--- config.mk ---
export PLATFORM = asap7
export DESIGN_NAME = response_framer
export DESIGN_NICKNAME = d
export VERILOG_FILES = /design/src/rtl/response_framer.sv
export SDC_FILE = /design/constraint.sdc
export NUM_CORES = 1
export LEC_CHECK = 0
export ABC_CLOCK_PERIOD_IN_PS = 975
export BUFFER_PORTS_ARGS = -buffer_cell BUFx2_ASAP7_75t_R
export CORE_MARGIN = 1
export CORE_UTILIZATION = 63
export CORNER = WC
export CTS_BUF_LIST = BUFx2_ASAP7_75t_R
export CTS_CLUSTER_SIZE = 10
export DETAILED_ROUTE_END_ITERATION = 10
export HOLD_SLACK_MARGIN = 15.0
export PLACE_DENSITY = 0.88
export SLEW_MARGIN = 20
export SYNTH_ARGS = -nofsm -noshare
export SYNTH_HDL_FRONTEND = slang
export SYNTH_SLANG_ARGS = --single-unit
export TNS_END_PERCENT = 5
--- constraint.sdc ---
# times in ps, capacitances in fF
create_clock -name clk -period 975 [get_ports clk]
set_input_delay 146.25 -clock clk [delete_from_list [all_inputs] [get_ports clk]]
set_output_delay 146.25 -clock clk [all_outputs]
set_load 2 [all_outputs]
--- src/rtl/response_framer.sv ---
// response_framer: wraps length-FIFO/send-ring responses and acks in CRC16 host frames for the UART
module response_framer #(
  parameter int LEN_BITS = 8,
  parameter int MAX_PAYLOAD = 59,
  parameter logic [7:0] SYNC_BYTE = 8'h7e
) (
  input  logic                clk,
  input  logic                rst_n,
  input  logic [LEN_BITS-1:0] len_data,
  input  logic                len_empty,
  output logic                len_rd_en,
  input  logic [7:0]          ring_data,
  input  logic                ring_empty,
  output logic                ring_rd_en,
  input  logic [3:0]          rx_seq,
  input  logic                ack_req,
  output logic [7:0]          tx_data,
  output logic                tx_valid,
  input  logic                tx_ready,
  output logic                busy,
  output logic                err_oversize,
  output logic [15:0]         frame_count
);
  typedef enum logic [2:0] {IDLE, LEN, SEQ, PAYLOAD, CRC_HI, CRC_LO, SYNC, DISCARD} state_t;
  state_t r_state, w_next;
  logic [LEN_BITS-1:0] r_n, r_cnt;
  logic [3:0] r_seq;
  logic [15:0] r_crc, r_frames;
  logic [7:0] r_byte;
  logic r_ack_pending, r_have, r_err;
  logic w_xfer, w_oversize;

  function automatic logic [15:0] crc_upd(input logic [15:0] c, input logic [7:0] d);
    logic [15:0] x;
    x = c ^ {8'h00, d};
    for (int i = 0; i < 8; i++) x = x[0] ? (x >> 1) ^ 16'h8408 : x >> 1;
    return x;
  endfunction

  assign w_oversize = int'(len_data) > MAX_PAYLOAD;
  assign w_xfer = tx_valid && tx_ready;
  assign busy = r_state != IDLE;
  assign err_oversize = r_err;
  assign frame_count = r_frames;

  always_comb begin
    w_next = r_state;
    tx_valid = 1'b0;
    tx_data = 8'h00;
    len_rd_en = 1'b0;
    ring_rd_en = 1'b0;
    case (r_state)
      IDLE: begin
        len_rd_en = !len_empty && rst_n;
        w_next = !len_empty ? (w_oversize ? DISCARD : LEN) : (r_ack_pending ? LEN : IDLE);
      end
      LEN: begin
        tx_valid = 1'b1;
        tx_data = 8'(r_n) + 8'd5;
        w_next = tx_ready ? SEQ : LEN;
      end
      SEQ: begin
        tx_valid = 1'b1;
        tx_data = {4'h1, r_seq};
        w_next = tx_ready ? (r_n != '0 ? PAYLOAD : CRC_HI) : SEQ;
      end
      PAYLOAD: begin
        tx_valid = r_have;
        tx_data = r_byte;
        ring_rd_en = !r_have && !ring_empty && r_cnt != '0;
        w_next = (w_xfer && r_cnt == '0) ? CRC_HI : PAYLOAD;
      end
      CRC_HI: begin
        tx_valid = 1'b1;
        tx_data = r_crc[15:8];
        w_next = tx_ready ? CRC_LO : CRC_HI;
      end
      CRC_LO: begin
        tx_valid = 1'b1;
        tx_data = r_crc[7:0];
        w_next = tx_ready ? SYNC : CRC_LO;
      end
      SYNC: begin
        tx_valid = 1'b1;
        tx_data = SYNC_BYTE;
        w_next = tx_ready ? IDLE : SYNC;
      end
      default: begin
        // r_have doubles as "popped last cycle" so the FWFT head settles between pops
        ring_rd_en = !r_have && !ring_empty && r_cnt != '0;
        w_next = r_cnt == '0 ? IDLE : DISCARD;
      end
    endcase
  end

  always_ff @(posedge clk or negedge rst_n)
    if (!rst_n) r_state <= IDLE;
    else r_state <= w_next;

  always_ff @(posedge clk or negedge rst_n) begin
    if (!rst_n) begin
      r_n <= '0;
      r_cnt <= '0;
      r_seq <= 4'h0;
      r_crc <= 16'hffff;
      r_frames <= 16'h0000;
      r_byte <= 8'h00;
      r_ack_pending <= 1'b0;
      r_have <= 1'b0;
      r_err <= 1'b0;
    end else begin
      r_ack_pending <= ack_req || (r_ack_pending && !(r_state == SEQ && w_xfer));
      r_have <= ring_rd_en || (r_have && !w_xfer && r_state == PAYLOAD);
      if (len_rd_en) begin
        r_n <= len_data;
        r_cnt <= len_data;
        if (w_oversize) r_err <= 1'b1;
      end else if (r_state == IDLE && r_ack_pending) begin
        r_n <= '0;
        r_cnt <= '0;
      end
      if (ring_rd_en) begin
        r_cnt <= r_cnt - 1'b1;
        r_byte <= ring_data;
      end
      if (r_state == LEN && w_xfer) r_seq <= rx_seq;
      if (w_xfer && (r_state == LEN || r_state == SEQ || r_state == PAYLOAD)) r_crc <= crc_upd(r_crc, tx_data);
      if (r_state == SYNC && w_xfer) begin
        r_crc <= 16'hffff;
        r_frames <= r_frames + 16'd1;
      end
    end
  end
endmodule

After elaboration in Yosys (flattened, before gate mapping)
Cells that the tools add are included.
Widths: inputs -> output; s select.
{"block": "totals", "out_inout_bits": 29, "memories": 0, "reg_bits": 66, "latch_bits": 0, "romBits": 0, "ram_bits": 0, "word_cells": 91}
{"block": "classes", "shifts": 0, "n_addsub": 3, "mul": 0, "bitwise": 9, "n_eq_ne": 6, "n_mux": 29, "n_div": 0, "n_lt_le_gt_ge": 1, "n_reduce_logical": 33}
{"operator": "$mux 16", "count": 10}
{"operator": "$pmux 8 s6", "count": 1}
{"operator": "$mux 8", "count": 3}
{"operator": "$not 2->3", "count": 8}
{"operator": "$mux 3", "count": 7}
{"operator": "$pmux 3 s7", "count": 1}
{"operator": "$add 16x1->16 const B", "count": 1}
{"operator": "$reduce_bool 8->1", "count": 2}
{"operator": "$xor 16x8->16", "count": 1}
{"operator": "$logic_and 1x1->1", "count": 13}
{"operator": "$eq 3x3->1 const B", "count": 3}
{"operator": "$add 8x3->8 const B", "count": 1}
{"operator": "$gt 8x6->1 const B", "count": 1}
{"operator": "$logic_not 8->1", "count": 1}
{"operator": "$sub 8x1->8 const B", "count": 1}
{"operator": "$eq 3x2->1 const B", "count": 2}
{"operator": "$reduce_bool 3->1", "count": 2}
{"operator": "$reduce_or 6->1", "count": 1}
{"operator": "$logic_not 1->1", "count": 5}
{"operator": "$reduce_or 5->1", "count": 1}
{"operator": "$logic_or 1x1->1", "count": 4}
{"operator": "$mux 1", "count": 4}
{"operator": "$mux 2", "count": 2}
{"operator": "$reduce_bool 2->1", "count": 2}
{"operator": "4 further kinds", "count": 4}

Longest topological paths before layout
Gate-level depths: netlist (run 1).
{"block": "depth", "ltp_word": 21, "mapped_depth": 11, "depth_no_buf": 8}

Least setup slack after synthesis (run 1)
OpenSTA, ideal clock, no wires.
{"block": "synth_path", "kind": "register -> output", "start": "register r_cnt[0]", "end": "output port ring_rd_en", "t_arrival_ps": 439.1, "path_stages_with_launch": 8, "t_required_ps": 828.8, "n_path_buf": 3, "slack_ps": 389.6, "cell_sequence": "DFFASRHQNx1 > AND5x1 > AND4x1 > OR2x2 > BUFx3 > INVx1 > BUFx2 > BUFx2"}
{"block": "synth_between", "elab_chain_cells": 3}
{"element": "start: declaration", "line_no": "26", "source": "logic [LEN_BITS-1:0] r_n, r_cnt;"}
{"element": "start signal: assignment", "line_no": "116", "source": "r_cnt <= len_data;"}
{"element": "start signal: assignment", "line_no": "123", "source": "r_cnt <= r_cnt - 1'b1;"}
{"element": "$reduce_bool 8->1", "line_no": "70, 90"}
{"element": "$logic_and 1x1->1", "line_no": "70, 90"}
{"element": "$mux 1"}
{"element": "end: declaration", "line_no": "14", "source": "output logic ring_rd_en,"}
Every way passes these cells.

Final worst setup path (run 1)
{"block": "layout_path", "start": "register r_state[2]", "end": "output port tx_data[2]"}
{"block": "layout_between", "elab_chain_cells": 2, "word_cells_on_any_way": 7, "classes_between": "6 x eq/ne; 1 x mux"}
{"element": "start: declaration", "line_no": "25", "source": "state_t r_state, w_next;"}
{"element": "start signal: assignment", "line_no": "98", "source": "else r_state <= w_next;"}
{"element": "$eq 3x3->1, or another cell as far along", "line_no": "52", "source": "case (r_state)"}
{"element": "$pmux 8 s6 *", "line_no": "52"}
{"element": "end: declaration", "line_no": "17", "source": "output logic [7:0] tx_data,"}
Mark *: on every way between the ends. The rest lies on a longest branch, timed or not.

==> results of run 1 <==
## stage by stage
stage,util,setup slack [ps]
2_1_floorplan,-,389.6
3_3_place_gp,0.7228,294.8
3_5_place_dp,0.7228,274.0
4_1_cts,0.7354,190.0
5_1_grt,0.7354,156.6
6_report,0.7354,184.2
## area by class of cell
| cell class | count | area, sq um |
|---|---|---|
| Sequential cell | 66 | 25.02 |
| Clock inverter | 7 | 0.5540 |
| Inverter | 57 | 2.493 |
| Tie cell | 66 | 2.887 |
| Tap cell | 72 | 2.100 |
| Multi-Input combinational cell | 293 | 32.50 |
| Timing Repair Buffer | 60 | 4.432 |
| Clock buffer | 9 | 0.6561 |
| Fill cell | 502 | 25.41 |
## synthesized netlist by cell type, drive strengths merged, types with 11 or more instances
master	number
XNOR2	30
DFFASRHQN	66
AND2	16
BUF	26
INV	57
NAND2	22
OR2	13
NOR2	24
AND3	20
OR3	19
OA21	11
OR4	11
AO21	38
## registers in the layout, indices dropped and copies added (netlist names)
signal / cells
r_ack_pending: 1
r_cnt: 8
err_oversize: 1
r_have: 1
frame_count: 16
r_state: 3
r_crc: 16
r_seq: 4
r_byte: 8
r_n: 8
## metal layers
| layer | wire, um | share of wire | up-vias |
|---|---|---|---|
| M7 | 0 | 0 | - |
| M6 | 2 | 0.0017 | 0 |
| M5 | 47 | 0.040 | 2 |
| M4 | 139 | 0.12 | 52 |
| M3 | 583 | 0.49 | 337 |
| M2 | 409 | 0.35 | 2468 |
| M1 | - | - | 1678 |
## worst max path at each step
stage / slack, ps / startpoint / cells past startpoint / endpoint
floorplan: 390 / r_cnt[0] / 7 / ring_rd_en
global placement: 295 / r_state[1] / 8 / r_crc[0]
detailed placement: 274 / r_state[1] / 8 / r_crc[0]
CTS: 190 / r_state[2] / 6 / tx_data[2]
global route: 157 / r_state[2] / 6 / tx_data[2]
finish: 184 / r_state[2] / 6 / tx_data[2]
## power breakdown
group / internal, mW / total [mW] / switching [mW]
logic: 0.143 / 0.287 / 0.143
registers: 0.0940 / 0.125 / 0.0306
clock network: 0.00985 / 0.0343 / 0.0244
total: 0.247 / 0.446 / 0.198
## kinds of logic after synthesis
kind of cell,count (synthesis),synth area share
simple gates,151,0.2311
compound gates,107,0.2022
buf+inv,83,0.07171
flops,66,0.4035
xor+xnor,35,0.09076
other cells,1,0.0007054
==> impl_metrics.json, run 1 <==
{
  "drv_cap": 0,
  "core_area_sq_um": 96.05,
  "cts_resized": 0,
  "finalSetupViolCount": 0,
  "grt_usage": 0.1074,
  "crit_top_cell": "INVx1",
  "grtUsagem3": 0.2150,
  "reg2reg_depth": 8,
  "hold_viol_final": 0,
  "grt_overflow_total": 0,
  "dp_cells": 614,
  "layout_commonest_cell": "BUFx2",
  "path_buf_inv": 3,
  "stdcell_area_sq_um": 70.64,
  "synth_cell_type_count": 34,
  "rows": 36,
  "synthesis.area_sq_um": 62.01,
  "dominantRegCellSynth": "DFFASRHQNx1",
  "grt_max_degree": 49,
  "ir_drop_mv": 2.909,
  "synthTopCellsByArea": "DFFASRHQNx1 40%, XNOR2x2 7.5%, AO21x1 5.4%, INVx1 4.0%, NOR2x1 3.4%",
  "holdWs_ps": 44.91,
  "slew_violations": 0,
  "postRouteAntennaNets": 0,
  "drc": 0,
  "p_leak_nw": 646.6,
  "critPathTopFamily": "flip-flops",
  "dieArea_sq_um": 142.1,
  "fin_crit_sh": 0.8111,
  "vias_per_cell": 7.202,
  "wl_um": 1182,
  "fin_crit_ps": 790.8,
  "end_kind": "primary output",
  "powerDensity_mw_per_mm2": 6315,
  "cts_setup_buffers": 0,
  "die_x_um": 11.92,
  "h-tree-depth": 3,
  "fin_tns_setup_ps": 0,
  "diodes": 0,
  "grt_pass1_wl_um": 1947,
  "insertion_delay_ps": 99,
  "synth.avg_cell_area_sq_um": 0.1400,
  "critical_path_required_ps": 829,
  "critPathSlowestCell": "DFFASRHQNx1",
  "clock-root-buffer": "BUFx2",
  "tightest_slew_ps": 216.3,
  "cp_data_arrival_time_ps": 645,
  "finalWeightedCongestion": 0.5661,
  "drive_above_1_share": 0.2832,
  "clockBufferDepth": 2,
  "syn_to_final_growth_pct": 13.92,
  "die_h_um": 11.92,
  "ctsHoldBuffers": 0,
  "first_global_vias": 4157,
  "wire_per_inst_um": 1.876,
  "p_total_uw": 446.1,
  "pin_count": 55,
  "top_usage_layer": "M2",
  "dp_hpwl_um": 920.4,
  "clock-sinks": 66,
  "ys_async_sr_fraction": 1.000,
  "vias": 4537,
  "grtUsagem4": 0.02892,
  "clk_pin_slew_ps": 59,
  "start_kind": "register",
  "yosys.area.top_type": "DFFASRHQNx1",
  "netlist_instances": 443,
  "place_area_sq_um": 69.43,
  "nets": 579,
  "cts_buffers": 9,
  "portBuffers": 54,
  "rsz0062_at_grt": "false",
  "crit_fanout": 19,
  "m2_usage": 0.2461,
  "relSlewSlack": 0.3239,
  "skew_ps": 10.04,
  "clock.fmax_ghz": 1.264,
  "layout_common_cells": "67 x BUFx2, 66 x DFFASRHQNx1, 66 x TIEHIx1, 57 x INVx1, 38 x AO21x1",
  "reg2reg_setup_slack_ps": 263,
  "ys_warn_count": 1,
  "slowest_delay_ps": 187,
  "cts_tree": "done",
  "fin_cells": 630,
  "r2r_end": "r_crc[0]",
  "status": "completed",
  "synth_top_area_share": 0.4035,
  "seq_area_frac_synth": 0.4035,
  "drtIter0Drc": 129,
  "drt_first_pass_iters": 4,
  "start_util": 0.6456,
  "worst-setup-path-type": "reg2out",
  "timing.rr.start": "r_state[1]",
  "synth_seq_cells": 66,
  "path_cells": "INVx1 -> OR4x1 -> OAI21x1 -> NOR2x1 -> INVx1 -> BUFx2",
  "min_path_type": "in2async"
}
(Power assumes the default switching activity.)
==> inputs of run 2 (changes only) <==
Settings changed: ABC_CLOCK_PERIOD_IN_PS 975 to 770, CORE_UTILIZATION 63 to 61, PLACE_DENSITY 0.88 to 0.86.
Clock period 975 ps to 770 ps, I/O delays scaled along.
==> impl_metrics.json, run 2 (synthesis results as in run 1) <==
{
  "status": "completed",
  "drtIter0Drc": 141,
  "cts_tree": "done",
  "p_sw_uw": 246.9,
  "p_leak_nw": 644.4,
  "grtUsagem4": 0.02837,
  "postRouteAntennaNets": 0,
  "insertion_delay_ps": 98,
  "p_total_uw": 560.3,
  "die_h_um": 12.08,
  "h-tree-depth": 3,
  "grt_pass1_wl_um": 1940,
  "fin_crit_sh": 0.9105,
  "dieArea_sq_um": 146.0,
  "ir_drop_mv": 3.547,
  "portBuffers": 54,
  "core_area_sq_um": 100.3,
  "hold_viol_final": 0,
  "start_util": 0.6180,
  "ctsHoldBuffers": 0,
  "top_usage_layer": "M2",
  "pin_count": 55,
  "clock.fmax_ghz": 1.426,
  "rows": 37,
  "min_path_type": "in2async",
  "vias": 4496,
  "drt_first_pass_iters": 4,
  "skew_ps": 10.78,
  "critical_path_required_ps": 655,
  "wire_per_inst_um": 1.894,
  "p_comb_frac": 0.647,
  "rsz0062_at_grt": "false",
  "crit_fanout": 12,
  "layout_common_cells": "71 x BUFx2, 66 x DFFASRHQNx1, 66 x TIEHIx1, 57 x INVx1, 38 x AO21x1",
  "reg2reg_depth": 7,
  "relSlewSlack": 0.2597,
  "start_kind": "register",
  "slew_violations": 0,
  "end_kind": "primary output",
  "finalWeightedCongestion": 0.5873,
  "p_int_uw": 312.8,
  "finalSetupViolCount": 0,
  "dp_hpwl_um": 924.5,
  "drive_above_1_share": 0.2832,
  "clock-sinks": 66,
  "power.clock.fraction": 0.072,
  "grtUsagem3": 0.2081,
  "drc": 0,
  "clk_pin_slew_ps": 54,
  "drv_cap": 0,
  "cts_resized": 0,
  "worst-setup-path-type": "reg2out",
  "fin_cells": 632,
  "p_sw_frac": 0.4406,
  "fin_crit_ps": 701.1,
  "powerDensity_mw_per_mm2": 7939,
  "seqPwrFrac": 0.282,
  "cp_data_arrival_time_ps": 586,
  "layout_commonest_cell": "BUFx2",
  "grt_usage": 0.1010,
  "cts_buffers": 9,
  "clock-root-buffer": "BUFx2",
  "fin_tns_setup_ps": 0,
  "grt_overflow_total": 0,
  "m2_usage": 0.2245,
  "grt_max_degree": 35,
  "diodes": 0,
  "tightest_slew_ps": 236.9,
  "syn_to_final_growth_pct": 13.83,
  "first_global_vias": 4167,
  "cts_setup_buffers": 0,
  "vias_per_cell": 7.114,
  "wl_um": 1197,
  "nets": 580,
  "clockBufferDepth": 2,
  "dp_cells": 617,
  "die_x_um": 12.08
}
## run 2: cell types whose count changed in the layout (fill, tap and decap cells not counted), sizes merged
| cell | previous run | this run |
|---|---|---|
| INV | 64 | 61 |
| BUF | 69 | 72 |
## run 2: final cells by class
class	instances	area [sq um]
clock buffers	11	0.8019
multi-input cells	293	32.50
repair buffers	61	4.461
inverters	57	2.493
well taps	74	2.158
clock inverters	4	0.2624
flip-flops and latches	66	25.02
tie cells	66	2.887
fillers	526	29.76
## run 2: layer usage
layer	share of wire	wire length (um)
M7	0	0
M6	0	0
M5	0.036	43
M4	0.089	107
M3	0.50	601
M2	0.37	446
## run 2: stage by stage
stage | instance area [sq um] | hold slack, ps | setup slack (ps) | utilization
after floorplan | 64.85 | 72.66 | 215.4 | -
after global placement | 69.52 | 89.40 | 185.0 | 0.6928
after detailed placement | 69.52 | 89.39 | 177.9 | 0.6928
after CTS | 70.58 | 34.04 | 72.96 | 0.7034
after global routing | 70.58 | 25.96 | 39.82 | 0.7034
final | 70.58 | 33.78 | 68.93 | 0.7034
## run 2: path summary, 6_finish.rpt
check,from,to,slack (ps)
worst min-delay path,rst_n,r_seq[1],34
worst max register to register,r_state[1],r_crc[8],163
max in group asynchronous,rst_n,r_crc[13],464
worst min register to register,r_byte[0],r_byte[0],89
worst max-delay path,r_state[0],tx_data[2],69
min in group clk,ack_req,r_ack_pending,38
## run 2: power by group through the flow
stage | clock [mW] | sequential, mW | combinational, mW
finish | 0.0401 | 0.158 | 0.362
global route | 0.0432 | 0.160 | 0.377
CTS | 0.0401 | 0.157 | 0.361
detailed placement | 0 | 0.159 | 0.360
global placement | 0 | 0.159 | 0.354
floorplan | 0 | 0.147 | 0.329
## run 2: critical path: stages, from the launching register on
cell and delay [ps]:
DFFASRHQNx1 145, INVx1 106, NAND2x1 54, AOI211x1 70
NOR2x1 54, INVx1 23, BUFx2 35
